[src/rtl/bios_word_sink.sv]
// bios_word_sink: pulls BIOS words in fixed bursts into a 64x16 FIFO and drains them to a memory write port
// Ports: clk_sdr/reset (async, active-high); load_start restarts address, word count and checksum;
// bios_wr/bios_req/bios_din form the loader handshake (data valid the cycle after bios_req);
// mem_we/mem_addr/mem_din/mem_ack form the memory write port; busy flags pending work;
// words counts acknowledged writes; checksum exists only with BIOS_SINK_CHECKSUM_EN defined.
module bios_word_sink #(
  parameter int BASE_ADDR = 0,
  parameter int ADDR_W = 20,
  parameter int BURST_LEN = 32
) (
  input  logic              clk_sdr,
  input  logic              reset,
  input  logic              load_start,
  input  logic              bios_wr,
  output logic              bios_req,
  input  logic [15:0]       bios_din,
  output logic              mem_we,
  output logic [ADDR_W-1:0] mem_addr,
  output logic [15:0]       mem_din,
  input  logic              mem_ack,
  output logic              busy,
  output logic [ADDR_W-1:0] words
`ifdef BIOS_SINK_CHECKSUM_EN
  ,
  output logic [15:0]       checksum
`endif
);
  typedef enum logic [1:0] {IDLE, PULL, TAIL, RELEASE} state_t;
  state_t state;
  logic [15:0] fifo [64];
  logic [6:0] wptr, rptr, used;
  logic [5:0] beat;
  logic cap, armed, pend, full, empty, go, push, pop, ld_ok;
  assign used = wptr - rptr;
  assign full = used == 7'd64;
  assign empty = used == 7'd0;
  // armed delays the first burst to the second edge after reset
  assign go = state == IDLE && armed && bios_wr && (7'd64 - used) >= 7'(BURST_LEN);
  assign push = cap && !full;
  assign pop = mem_we && mem_ack;
  assign ld_ok = state == IDLE && empty && !mem_we;
  assign busy = state != IDLE || !empty || mem_we;
  always_ff @(posedge clk_sdr)
    if (push) fifo[wptr[5:0]] <= bios_din;
  always_ff @(posedge clk_sdr or posedge reset)
    if (reset) begin
      state <= IDLE;
      wptr <= '0;
      rptr <= '0;
      beat <= '0;
      cap <= 1'b0;
      armed <= 1'b0;
      pend <= 1'b0;
      bios_req <= 1'b0;
      mem_we <= 1'b0;
      mem_din <= '0;
      mem_addr <= ADDR_W'(BASE_ADDR);
      words <= '0;
`ifdef BIOS_SINK_CHECKSUM_EN
      checksum <= '0;
`endif
    end else begin
      armed <= 1'b1;
      cap <= bios_req;
      if (push) wptr <= wptr + 7'd1;
      case (state)
        IDLE: if (go) begin
          state <= PULL;
          bios_req <= 1'b1;
          beat <= '0;
        end
        PULL: begin
          beat <= beat + 6'd1;
          if (beat == 6'(BURST_LEN - 1)) begin
            bios_req <= 1'b0;
            state <= TAIL;
          end
        end
        TAIL: state <= RELEASE;
        RELEASE: if (!bios_wr) state <= IDLE;
        default: state <= IDLE;
      endcase
      if (pop) begin
        mem_we <= 1'b0;
        rptr <= rptr + 7'd1;
        mem_addr <= mem_addr + ADDR_W'(1);
        words <= words + ADDR_W'(1);
`ifdef BIOS_SINK_CHECKSUM_EN
        checksum <= checksum + mem_din;
`endif
      end else if (!mem_we && !empty) begin
        mem_we <= 1'b1;
        mem_din <= fifo[rptr[5:0]];
      end
      // a restart is only applied once everything queued has been written
      if (ld_ok && (load_start || pend)) begin
        mem_addr <= ADDR_W'(BASE_ADDR);
        words <= '0;
        pend <= 1'b0;
`ifdef BIOS_SINK_CHECKSUM_EN
        checksum <= '0;
`endif
      end else if (load_start) pend <= 1'b1;
    end
endmodule

[config.mk]
export PLATFORM = asap7
export DESIGN_NAME = bios_word_sink
export DESIGN_NICKNAME = d
export VERILOG_FILES = /design/src/rtl/bios_word_sink.sv
export SDC_FILE = /design/constraint.sdc
export NUM_CORES = 1
export LEC_CHECK = 0
export BUFFER_PORTS_ARGS = -buffer_cell BUFx2_ASAP7_75t_R
export CAP_MARGIN = 20
export CORE_ASPECT_RATIO = 1.75
export CORE_MARGIN = 1
export CORE_UTILIZATION = 35
export CORNER = BC
export CTS_CLUSTER_SIZE = 28
export DETAILED_ROUTE_END_ITERATION = 8
export PLACE_DENSITY_LB_ADDON = 0.3
export SLEW_MARGIN = 15
export SYNTH_ARGS = -nofsm -noshare
export SYNTH_HDL_FRONTEND = slang
export SYNTH_SLANG_ARGS = --single-unit
[constraint.sdc]
# times in ps, capacitances in fF
create_clock -name clk_sdr -period 295 [get_ports clk_sdr]
set_input_delay 59 -clock clk_sdr [delete_from_list [all_inputs] [get_ports clk_sdr]]
set_output_delay 59 -clock clk_sdr [all_outputs]
set_load 2 [all_outputs]
Yosys cells after proc, flatten, opt, wreduce, memory -nomap -nowiden:

Memory sizes are Yosys's and may differ from the RTL's. A register that Yosys moved wholly into a read port is not among the register bits.
Index checks and enable logic that the tools add are counted.

* logic and storage cells: 74
* memories: 1
* flip-flop bits (word level): 67
* RAM bits: 1024
* bits in latches: 0
* memory bits (read-only): 0
* output and inout bits: 59
* bits of input ports: 21

* order comparisons: 1
* eq/ne operators: 8
* shifts and indexed selects: 0
* multipliers: 0
* div/mod/pow operators: 0
* bitwise operators: 1
* reduce and logical (&&, ||, !) cells: 26
* muxes and demuxes: 19
* add/subtract/negate cells: 7

Memory list
* fifo: words 64, width 16, read ports 1, clocked after memory_dff 1, write ports 1, line 30 `logic [15:0] fifo [64];`

Operators with widths (number)
* $mux W20: 4
* $add A20 B1 Y20 const B: 2
* $add A7 B1 Y7 const B: 2
* $pmux W6 S2: 1
* $reduce_bool A2 Y1: 5
* $logic_and A1 B1 Y1: 9
* $mux W1: 8
* $pmux W2 S4: 1
* $eq A7 B7 Y1 const B: 1
* $ge A7 B6 Y1 const B: 1
* $logic_not A7 Y1: 1
* $sub A7 B7 Y7: 1
* $sub A7 B7 Y7 const A: 1
* $add A6 B1 Y6 const B: 1
* $eq A6 B5 Y1 const B: 1
* $mux W2: 3
* $mux W6: 1
* $ne A2 B2 Y1 const B: 3
* $reduce_and A3 Y1: 2
* $eq A2 B2 Y1 const B: 2
* $reduce_and A2 Y1: 2
* $logic_not A1 Y1: 3
* $logic_or A1 B1 Y1: 3
* $eq A2 B1 Y1 const B: 1
* other kinds (3): 3

Longest topological paths before layout:

Gate-level depths: netlist (run 1).

* word-level depth: 6
* gate-level depth with buffers: 13
* gate-level depth less buffers: 8

Worst setup path before layout (run 1):

No wires, ideal clock.

* path kind: register to register
* from: reg mem_addr[0]
* to: reg mem_addr[19]
* stages on the path, launching flop included: 9
* clock period less this slack: 302.2 ps
* data arrival time: 287.4 ps
* slack: -7.2 ps
* cell sequence: DFFASRHQNx1 -> OR2x2 -> OR5x1 -> OR5x1 -> OR3x1 -> OR2x2 -> OR5x1 -> OAI21x1 -> AND3x2

* longest elaborated chain between the ends: 3

RTL lines
* from (decl): line 18 `output logic [ADDR_W-1:0] mem_addr,`
* from (signal assigned): line 57 `mem_addr <= ADDR_W'(BASE_ADDR);`
* from (signal assigned): line 86 `mem_addr <= mem_addr + ADDR_W'(1);`
* from (signal assigned): line 97 `mem_addr <= ADDR_W'(BASE_ADDR);`
* $add A20 B1 Y20: line 86
* $mux W20: line 83 `if (pop) begin`
* $mux W20: line 96 `if (ld_ok && (load_start || pend)) begin`

No other way between the ends. The select of a mux whose other input is x is not followed.
A chain may end at the register's enable or synchronous reset.

Final worst setup path (run 1):

* from: reg wptr[3]
* to: out busy

* longest elaborated chain between the ends: 5

RTL lines
* from (decl): line 31 `logic [6:0] wptr, rptr, used;`
* from (signal assigned): line 65 `if (push) wptr <= wptr + 7'd1;`
* $sub A7 B7 Y7: line 34 `assign used = wptr - rptr;`
* $logic_not A7 Y1: line 36 `assign empty = used == 7'd0;`
* $logic_not A1 Y1: line 42 `assign busy = state != IDLE || !empty || mem_we;`
* $logic_or A1 B1 Y1 (2 in a row): line 42
* to (decl): line 21 `output logic busy,`

No other way between the ends.

==> results of run 1 <==
cell families after synthesis:
kind of cell | share of synthesized area [%]
AND/OR/NAND/NOR | 22.1
AO/OA/AOI/OAI | 26.2
buffers and inverters | 8.75
flip-flops | 42.3
XOR/XNOR | 0.641
adder cells (fa/ha/maj) | 0.0168
other | 0.00561
power groups by stage:
stage                     Clock, mW  Combinational, mW  Sequential, mW
final                          5.20               16.2            11.1
after global routing           5.37               16.7            11.2
after CTS                      5.23               16.0            11.0
after detailed placement          0               15.1            11.2
after global placement            0               15.1            11.2
after floorplan                   0               12.3            11.1
worst max-delay path by stage:
stage / start / end / depth (start not counted)
after floorplan: wptr[2] / fifo[57][7] / 10
after global placement: rptr[0] / mem_din[13] / 10
after detailed placement: rptr[0] / mem_din[13] / 10
after CTS: wptr[3] / busy / 9
after global routing: wptr[3] / busy / 9
final: wptr[3] / busy / 9
Yosys cell counts, types with 3 or more instances:
cell type | instances | area (sq um)
AND2x2 | 249 | 21.8
AND3x1 | 224 | 19.6
AND4x1 | 5 | 0.510
AO211x2 | 14 | 3.27
AO21x1 | 450 | 39.4
AO21x2 | 21 | 2.14
AO221x1 | 49 | 7.14
AO32x1 | 3 | 0.350
AOI211x1 | 4 | 0.700
AOI21x1 | 52 | 6.07
AOI221x1 | 5 | 1.02
AOI22x1 | 27 | 3.94
BUFx2 | 461 | 33.6
BUFx3 | 95 | 8.31
BUFx4f | 13 | 1.52
BUFx6f | 11 | 1.60
DFFASRHQNx1 | 83 | 31.5
DFFHQNx1 | 1024 | 299
INVx1 | 531 | 23.2
NAND2x1 | 1040 | 91.0
NOR2x1 | 15 | 1.31
OA211x2 | 344 | 40.1
OA21x2 | 931 | 95.0
OA22x2 | 5 | 0.729
OA31x2 | 4 | 0.875
OAI21x1 | 29 | 3.38
OR2x2 | 26 | 2.27
OR3x1 | 360 | 31.5
OR4x1 | 28 | 2.86
OR5x1 | 6 | 0.700
XNOR2x2 | 27 | 4.33
metrics by stage:
stage               hold WS [ps]  power [mW]
floorplan                   37.0        23.4
global placement            38.5        26.3
detailed placement          39.9        26.4
CTS                         2.41        32.2
global route                11.6        33.2
finish                      17.8        32.5
final cells by class:
class | count | area [sq um] | share of cell area (%)
Clock buffer | 86 | 30.4 | 3.45
Clock inverter | 10 | 1.49 | 0.169
Inverter | 531 | 23.4 | 2.66
Multi-Input combinational cell | 3937 | 390 | 44.3
Sequential cell | 1107 | 330 | 37.6
Tap cell | 578 | 16.9 | 1.92
Tie cell | 84 | 3.67 | 0.418
Timing Repair Buffer | 704 | 83.3 | 9.48
timing repair:
item | in CTS | in global routing
resized for setup | 279 | 131
endpoints found under the hold margin | 10 | 0
pin swaps | 79 | 53
hold buffers | 11 | 0
setup endpoints to repair | 642 | 1024
setup buffers | 37 | 19
gates cloned | 77 | 22
state kept, by name, indices dropped and copies added, names as in the netlist:
register / count
cap: 1
mem_we: 1
wptr: 7
state: 2
pend: 1
words: 20
mem_din: 16
bios_req: 1
rptr: 7
fifo: 1024
beat: 6
mem_addr: 20
armed: 1
layer usage:
layer | routed length, um | share of wire [%] | up-vias
M5 | 576 | 2.5 | 4
M2 | 7980 | 34 | 32994
M1 | - | - | 20957
M7 | 0 | 0 | -
M3 | 12900 | 56 | 3128
M6 | 6 | 0.026 | 0
M4 | 1620 | 7.0 | 243
==> flow_metrics.env, run 1 <==
export IMPL_hold_viol_final=0
export IMPL_final_cell_mix="1024 x DFFHQNx1, 941 x NAND2x1, 931 x OA21x2"
export IMPL_grt_pass1_vias=49418
export IMPL_cp_end_kind="primary output"
export IMPL_hold_path_endpoint="fifo[8][12]"
export IMPL_die_w_um=37.7
export IMPL_globalRoutem4Util_pct=1.04
export IMPL_fillCellCount=10418
export IMPL_clk_path_buf_depth=3
export IMPL_dieHeight_um=64.5
export IMPL_wire_per_inst_um=3.29
export IMPL_critical_path_class="reg2out"
export IMPL_drc_errors=0
export IMPL_cp_cell_sequence="XNOR2x2 -> OA211x2 -> OA31x2 -> OR3x1 -> AOI21x1 -> BUFx6f -> AND4x1 -> INVx1 -> BUFx3"
export IMPL_power_leakage_nw=624
export IMPL_clockPowerShare_pct=16.0
export IMPL_required_ps=236
export IMPL_busiest_layer="M3"
export IMPL_final_setup_worst_slack_ps=-74.4
export IMPL_firstDrtPassIters=5
export IMPL_async_reset_ff_share_pct=7.50
export IMPL_tritoncts="built"
export IMPL_hold_path_class="in2reg"
export IMPL_powerDensity_nw_per_um2=37000
export IMPL_slowest_delay_ps=49
export IMPL_routed_via_count=57326
export IMPL_diodes=0
export IMPL_clk_latency_ps=79
export IMPL_die_area_sq_um=2430
export IMPL_fin_skew_ps=11.7
export IMPL_fmax_ghz=2.71
export IMPL_syn_avg_cell_area_sq_um=0.127
export IMPL_p_comb_share_pct=49.9
export IMPL_worst_setup_path_start_kind="register"
export IMPL_maxCapViolCount=0
export IMPL_relSlewSlack_pct=36.1
export IMPL_setup_tns_ps=-16836
export IMPL_rows=231
export IMPL_start_util_pct=35.1
export IMPL_pwr_share_seq_pct=34.1
export IMPL_cts_htree_levels=2
export IMPL_root_buffer="BUFx16f"
export IMPL_drt_wl_total_um=23100
export IMPL_place_hpwl_um=15100
export IMPL_crit_path_max_fanout=4
export IMPL_antenna_left=0
export IMPL_mappedNetlistArea_sq_um=780
export IMPL_status="finished, violations left"
export IMPL_synth_cells=6150
export IMPL_gp_congestion=0.602
export IMPL_ir_drop_mv=14.1
export IMPL_final_cells=7037
export IMPL_switching_share_pct=34.4
export IMPL_final_common_cell="DFFHQNx1"
export IMPL_pre_cts_slack_ps=-21.6
export IMPL_cts_inserted_buffers=51
export IMPL_setup_viol=943
export IMPL_violations="negative setup slack"
export IMPL_grt_total_usage_pct=10.8
export IMPL_drive_above_1_share_pct=39.6
export IMPL_min_period_over_period_pct=125
export IMPL_min_delay_path_depth=2
export IMPL_area_growth_pct=12.6
export IMPL_rsz0062_at_grt="yes"
export IMPL_drt_iter0_drc=1159
export IMPL_clkTransAtPathRegs_ps=18
export IMPL_m3_usage_pct=25.9
export IMPL_reg2reg_from="wptr[3]"
export IMPL_pin_count=80
export IMPL_seq_area_frac_synth_pct=42.3
export IMPL_cp_data_arrival_time_ps=310
export IMPL_clkSinkCount=1107
export IMPL_drt_vias_per_instance=8.15
export IMPL_worst_path_dominant_cell_family="compound AO/OA/AOI/OAI gates"
export IMPL_regToRegEndpoint="fifo[3][5]"
export IMPL_slowest_stage="DFFASRHQNx1"
export IMPL_power_switching_mw=11.2
export IMPL_coreArea_sq_um=2220
export IMPL_place_area_sq_um=815
export IMPL_port_buffers=79
export IMPL_slew_violations=0
export IMPL_fin_crit_ps=369
export IMPL_grt_use_m2_pct=22.8
export IMPL_yosysWarnings=1
export IMPL_grt_overflow_total=0
export IMPL_fin_area_sq_um=879
export IMPL_synth_cell_types=40
export IMPL_place_inst=6782
export IMPL_fin_util_pct=39.5
export IMPL_r2r_setup_slack_ps=-34
export IMPL_ys_ff_latch=1107
export IMPL_worst_path_buf_inv=3
export IMPL_r2r_cells=14
export IMPL_synthFlopType="DFFHQNx1"
export IMPL_hp_start="bios_din[12]"
export IMPL_nets=6437
export IMPL_grt_max_degree=62
export IMPL_p_int_mw=21.3
export IMPL_tightest_slew_ps=204
export IMPL_grt_pass1_wl_um=32200
No activity file was read; power rests on OpenSTA's default activity.
==> run 2: changes to the inputs <==
ABC_AREA = 1   (was default)
==> run 2 against run 1 <==
Effect of this change: largest cell class unchanged; critical endpoint unchanged; the run still ends with negative setup slack unresolved; critical path type unchanged; fmax shrank 0.82%; utilization up 0.12 points; clock power fell by 2%.
==> flow_metrics.env, run 2 <==
export IMPL_status="finished, violations left"
export IMPL_violations="negative setup slack"
export IMPL_critical_path_class="reg2out"
export IMPL_drt_vias_per_instance=8.24
export IMPL_fillCellCount=11975
export IMPL_yosysWarnings=1
export IMPL_grt_max_degree=72
export IMPL_place_hpwl_um=19100
export IMPL_synthAdderAreaFrac_pct=0.0146
export IMPL_synth_commonest_cells="2005 x OAI21x1, 1149 x INVx1, 1024 x DFFHQNx1"
export IMPL_min_period_over_period_pct=126
export IMPL_synth_comb_area_leader="compound AO/OA/AOI/OAI gates"
export IMPL_seq_area_frac_synth_pct=36.8
export IMPL_wire_per_inst_um=3.54
export IMPL_die_w_um=40.3
export IMPL_m4_wirelength_um=2020
export IMPL_final_cell_mix="2005 x OAI21x1, 1121 x INVx1, 1024 x DFFHQNx1"
export IMPL_powerDensity_nw_per_um2=23900
export IMPL_pwr_share_seq_pct=27.7
export IMPL_tightest_slew_ps=256
export IMPL_cts_inserted_buffers=52
export IMPL_slew_violations=0
export IMPL_cpMostUsedCell="BUFx3"
export IMPL_place_area_sq_um=932
export IMPL_coreArea_sq_um=2550
export IMPL_synth_cells=6931
export IMPL_power_switching_mw=9.81
export IMPL_maxCapViolCount=0
export IMPL_synth_compound_area_share_pct=37.5
export IMPL_synth_simple_area_share_pct=12.7
export IMPL_power_total_mw=24.1
export IMPL_clk_path_buf_depth=3
export IMPL_ir_drop_mv=16.1
export IMPL_die_area_sq_um=2780
export IMPL_rows=247
export IMPL_firstDrtPassIters=6
export IMPL_clkSinkCount=1107
export IMPL_relSlewSlack_pct=20.0
export IMPL_crit_path_max_fanout=4
export IMPL_cp_end_kind="primary output"
export IMPL_grt_pass1_vias=55769
export IMPL_dr_wl_m3_um=15900
export IMPL_fmax_ghz=2.68
export IMPL_tritoncts="built"
export IMPL_hold_viol_final=0
export IMPL_synth_top_area_share_pct=33.3
export IMPL_p_comb_share_pct=51.3
export IMPL_final_common_cell="OAI21x1"
export IMPL_drive_above_1_share_pct=19.6
export IMPL_cp_data_arrival_time_ps=313
export IMPL_cp_cell_sequence="XNOR2x1 -> BUFx3 -> BUFx6f -> NAND3x2 -> OAI21x1 -> NAND2x1 -> AOI21x1 -> BUFx3 -> NAND2x2 -> NOR2x1 -> AND2x2 -> INVx2 -> BUFx3"
export IMPL_fin_area_sq_um=1010
export IMPL_synthXorXnorAreaFrac_pct=0.629
export IMPL_start_util_pct=35.2
export IMPL_mappedNetlistArea_sq_um=897
export IMPL_final_setup_worst_slack_ps=-77.5
export IMPL_gp_congestion=0.603
export IMPL_diodes=0
export IMPL_nets=7293
export IMPL_slowest_stage="DFFASRHQNx1"
export IMPL_hold_path_class="in2reg"
export IMPL_ys_ff_latch=1107
export IMPL_routed_via_count=65414
export IMPL_async_reset_ff_share_pct=7.50
export IMPL_root_buffer="BUFx16f"
export IMPL_synthFlopType="DFFHQNx1"
export IMPL_drt_m2_wl_um=9310
export IMPL_synth_top_cells_by_area="DFFHQNx1 33%, OAI21x1 26%, INVx1 5.6%"
export IMPL_grt_overflow_total=0
export IMPL_worst_setup_path_start_kind="register"
export IMPL_drt_wl_total_um=28100
export IMPL_p_int_mw=14.3
export IMPL_cts_htree_levels=2
export IMPL_synth_cell_types=41
export IMPL_yosysMostFrequentCell="OAI21x1"
export IMPL_dieHeight_um=69.0
export IMPL_grt_total_usage_pct=11.6
export IMPL_register_area_sq_um=330
export IMPL_clockPowerShare_pct=21.1
export IMPL_clkTransAtPathRegs_ps=22
export IMPL_fin_util_pct=39.6
export IMPL_setup_viol=1052
export IMPL_switching_share_pct=40.6
export IMPL_synth_top_cell_by_area="DFFHQNx1"
export IMPL_required_ps=236
export IMPL_port_buffers=79
export IMPL_drt_iter0_drc=977
export IMPL_rsz0062_at_grt="yes"
export IMPL_area_growth_pct=12.7
export IMPL_largest_register_ffs=1024
export IMPL_power_leakage_nw=697
export IMPL_clk_latency_ps=85
export IMPL_slowest_delay_ps=57
export IMPL_fin_skew_ps=12.1
export IMPL_syn_avg_cell_area_sq_um=0.129
export IMPL_pin_count=80
export IMPL_fin_crit_ps=372
export IMPL_drc_errors=0
export IMPL_multi_input_area_sq_um=459
export IMPL_antenna_left=0
export IMPL_grt_pass1_wl_um=38400
run 2: layout make-up:
cell class,instances,area share [%]
clock buffer,82,2.81
clock inverter,16,0.222
inverter,1162,5.18
multi-input combinational,4002,45.4
sequential,1107,32.6
tap,618,1.78
tie,84,0.363
timing repair buffer,863,11.6
run 2: through the flow:
stage	std cells	hold slack [ps]	setup TNS [ps]	setup slack, ps
after floorplan	7014	36.9	0	1.79
after global placement	7616	38.2	-5491	-17.5
after detailed placement	7616	38.3	-5061	-16.9
after CTS	7855	0.0834	-20690	-91.1
after global routing	7934	10.9	-40818	-91.7
final	7934	16.7	-35336	-77.5
run 2: kinds of logic after synthesis:
logic type	after synthesis
adders and majority gates	1
xor gates and xnor gates	35
other	1
and+or+nand+nor	1038
buffers and inverters	1821
AOI/OAI and AO/OA	2928
DFF	1107
run 2: critical path: cells and delay by family, from the launching register on:
family,cells,cell delay (ps)
buffers and inverters,5,67
and+or+nand+nor,5,60
DFF,1,57
xor gates and xnor gates,1,23
AOI/OAI and AO/OA,2,21
run 2: repair_timing:
item / in CTS / in global routing
setup buffers: 75 / 74
resized for setup: 358 / 232
pin swaps: 162 / 173
endpoints found under the setup margin: 967 / 1079
endpoints found under the hold margin: 45 / 0
cloned: 61 / 30
hold buffers: 8 / 0
run 2: final timing paths:
| path | startpoint | endpoint | slack, ps | cells after the start |
|---|---|---|---|---|
| setup / recovery | rptr[3] | busy | -77 | 13 |
| hold / removal | bios_din[10] | fifo[10][10] | 17 | 3 |
| setup reg to reg | rptr[3] | fifo[23][4] | -54 | 18 |
| hold reg to reg | words[11] | words[11] | 38 | 1 |
| max in group asynchronous | reset | mem_din[14] | 201 | 4 |
| min in group asynchronous | reset | mem_addr[9] | 17 | 3 |
run 2: layer usage:
layer | share of wire, % | track usage (%) | vias to the layer above
M1 | - | - | 23309
M2 | 33 | 23.8 | 38297
M3 | 57 | 27.6 | 3553
M4 | 7.2 | 1.37 | 255
M5 | 3.1 | 2.56 | 0
M6 | 0 | 0 | 0
M7 | 0 | 0 | -
run 2: power by group through the flow:
| stage | Combinational, mW | Clock, mW | Sequential (mW) |
|---|---|---|---|
| global route | 12.6 | 5.23 | 6.69 |
| detailed placement | 11.5 | 0 | 6.89 |
| floorplan | 8.84 | 0 | 6.84 |
| finish | 12.4 | 5.08 | 6.67 |
| CTS | 11.8 | 5.10 | 6.68 |
| global placement | 11.5 | 0 | 6.89 |
==> run 3: changes to the inputs <==
TNS_END_PERCENT = 5   (was default)
==> run 3 against run 2 <==
Effect of this change: the run still ends with negative setup slack unresolved; sequential share of layout area rose by 0.99 points; via count fell by 2.9%; register-to-register slack improved by 12 ps; clock power barely moved.
==> flow_metrics.env, run 3 (same netlist as run 2, synthesis figures left out) <==
export IMPL_min_period_over_period_pct=125
export IMPL_worst_path_buf_inv=5
export IMPL_final_setup_worst_slack_ps=-74.2
export IMPL_routed_via_count=63486
export IMPL_regToRegEndpoint="fifo[34][8]"
export IMPL_clockPowerShare_pct=21.5
export IMPL_p_comb_share_pct=50.2
export IMPL_grt_max_degree=72
export IMPL_setup_viol=1049
export IMPL_final_common_cell="OAI21x1"
export IMPL_worst_setup_path_start_kind="register"
export IMPL_rsz0062_at_grt="yes"
export IMPL_area_growth_pct=9.37
export IMPL_wire_per_inst_um=3.44
export IMPL_fin_crit_ps=369
export IMPL_root_buffer="BUFx16f"
export IMPL_die_w_um=40.3
export IMPL_power_switching_mw=9.63
export IMPL_firstDrtPassIters=5
export IMPL_reg2reg_from="rptr[3]"
export IMPL_cts_inserted_buffers=52
export IMPL_coreArea_sq_um=2550
export IMPL_r2r_setup_slack_ps=-42
export IMPL_setup_tns_ps=-28439
export IMPL_grt_pass1_wl_um=37500
export IMPL_worst_path_dominant_cell_family="buffers and inverters"
export IMPL_powerDensity_nw_per_um2=24100
export IMPL_grt_pass1_vias=55292
export IMPL_tightest_slew_ps=249
export IMPL_fillCellCount=11984
export IMPL_slowest_stage="DFFASRHQNx1"
export IMPL_slew_violations=0
export IMPL_dieHeight_um=69.0
export IMPL_tritoncts="built"
export IMPL_place_hpwl_um=19100
export IMPL_slowest_delay_ps=56
export IMPL_final_cell_mix="2005 x OAI21x1, 1121 x INVx1, 1024 x DFFHQNx1"
export IMPL_pre_cts_slack_ps=-16.9
export IMPL_critical_path_class="reg2out"
export IMPL_drt_vias_per_instance=8.14
export IMPL_relSlewSlack_pct=22.2
export IMPL_hold_path_class="in2async"
export IMPL_clkTransAtPathRegs_ps=19
export IMPL_r2r_cells=16
export IMPL_p_int_mw=14.0
export IMPL_die_area_sq_um=2780
export IMPL_pin_count=80
export IMPL_status="finished, violations left"
export IMPL_start_util_pct=35.2
export IMPL_drt_iter0_drc=887
export IMPL_grt_total_usage_pct=11.3
export IMPL_clkSinkCount=1107
export IMPL_pwr_share_seq_pct=28.3
export IMPL_port_buffers=79
export IMPL_required_ps=236
export IMPL_antenna_left=0
export IMPL_ir_drop_mv=16.0
export IMPL_clk_latency_ps=83
export IMPL_largest_register_ffs=1024
export IMPL_crit_path_max_fanout=4
export IMPL_cp_data_arrival_time_ps=310
export IMPL_drt_wl_total_um=26900
export IMPL_drc_errors=0
export IMPL_nets=7160
export IMPL_drive_above_1_share_pct=18.0
export IMPL_cts_htree_levels=2
export IMPL_switching_share_pct=40.8
export IMPL_grt_overflow_total=0
export IMPL_final_cells=7801
export IMPL_cp_end_kind="primary output"
export IMPL_rows=247
export IMPL_multi_input_area_sq_um=458
export IMPL_violations="negative setup slack"
export IMPL_cpMostUsedCell="BUFx3"
export IMPL_gp_congestion=0.603
export IMPL_hold_viol_final=0
export IMPL_place_inst=7616
export IMPL_cp_cell_sequence="XNOR2x1 -> BUFx3 -> BUFx6f -> NAND3x2 -> OAI21x1 -> NAND2x1 -> AOI21x1 -> BUFx3 -> NAND2x2 -> NOR2x1 -> AND2x2 -> INVx2 -> BUFx3"
export IMPL_clk_path_buf_depth=3
export IMPL_power_leakage_nw=636
export IMPL_maxCapViolCount=0
export IMPL_whs_ps=16.5
export IMPL_fmax_ghz=2.71
export IMPL_register_area_sq_um=330
export IMPL_fin_skew_ps=12.4
export IMPL_diodes=0
==> run 3: worst min-delay path, cell delays in order <==
cell	delay, ps
BUFx2	10
BUFx2	13
INVx2	45
==> run 3: routing by layer <==
layer / GRT usage (%) / routed length (um) / vias to the layer above
M1: - / - / 23046
M2: 23.4 / 9080 / 37077
M7: 0 / 0 / -
M4: 1.24 / 1830 / 220
M6: 0 / 0 / 0
M5: 2.44 / 879 / 0
M3: 26.8 / 15100 / 3143
==> run 3: power groups by stage <==
stage	logic (mW)	registers, mW	clock network (mW)
2_1_floorplan	8.84	6.84	0
6_report	11.9	6.68	5.08
4_1_cts	11.7	6.68	5.10
3_5_place_dp	11.5	6.89	0
3_3_place_gp	11.5	6.89	0
5_1_grt	12.2	6.69	5.23
==> run 3: timing repair <==
action | 4_1_cts | 5_1_grt
setup buffers | 30 | 22
resized for setup | 164 | 74
cloned | 19 | 9
pin swaps | 75 | 69
setup endpoints to repair | 967 | 1079
endpoints found under the hold margin | 45 | 0
hold buffers | 8 | 0
==> run 3: area by class of cell <==
class,count,share of cell area (%)
multi-input cells,4002,46.7
flip-flops and latches,1107,33.6
repair buffers,730,9.00
inverters,1162,5.33
clock buffers,82,2.90
well taps,618,1.84
tie cells,84,0.374
clock inverters,16,0.229
==> run 3: stage by stage <==
step           power, mW  utilization, %  cell area, sq um
2_1_floorplan       15.7               -               901
3_3_place_gp        18.4            36.5               932
3_5_place_dp        18.4            36.5               932
4_1_cts             23.4            38.3               975
5_1_grt             24.1            38.5               981
6_report            23.6            38.5               981
==> run 3: worst max path at each step <==
stage	startpoint	endpoint	slack, ps	depth (start not counted)
after floorplan	rptr[2]	fifo[34][10]	2	14
after global placement	rptr[1]	fifo[47][0]	-18	13
after detailed placement	rptr[1]	fifo[47][10]	-17	13
after CTS	rptr[3]	busy	-91	13
after global routing	rptr[3]	busy	-92	13
final	rptr[3]	busy	-74	13
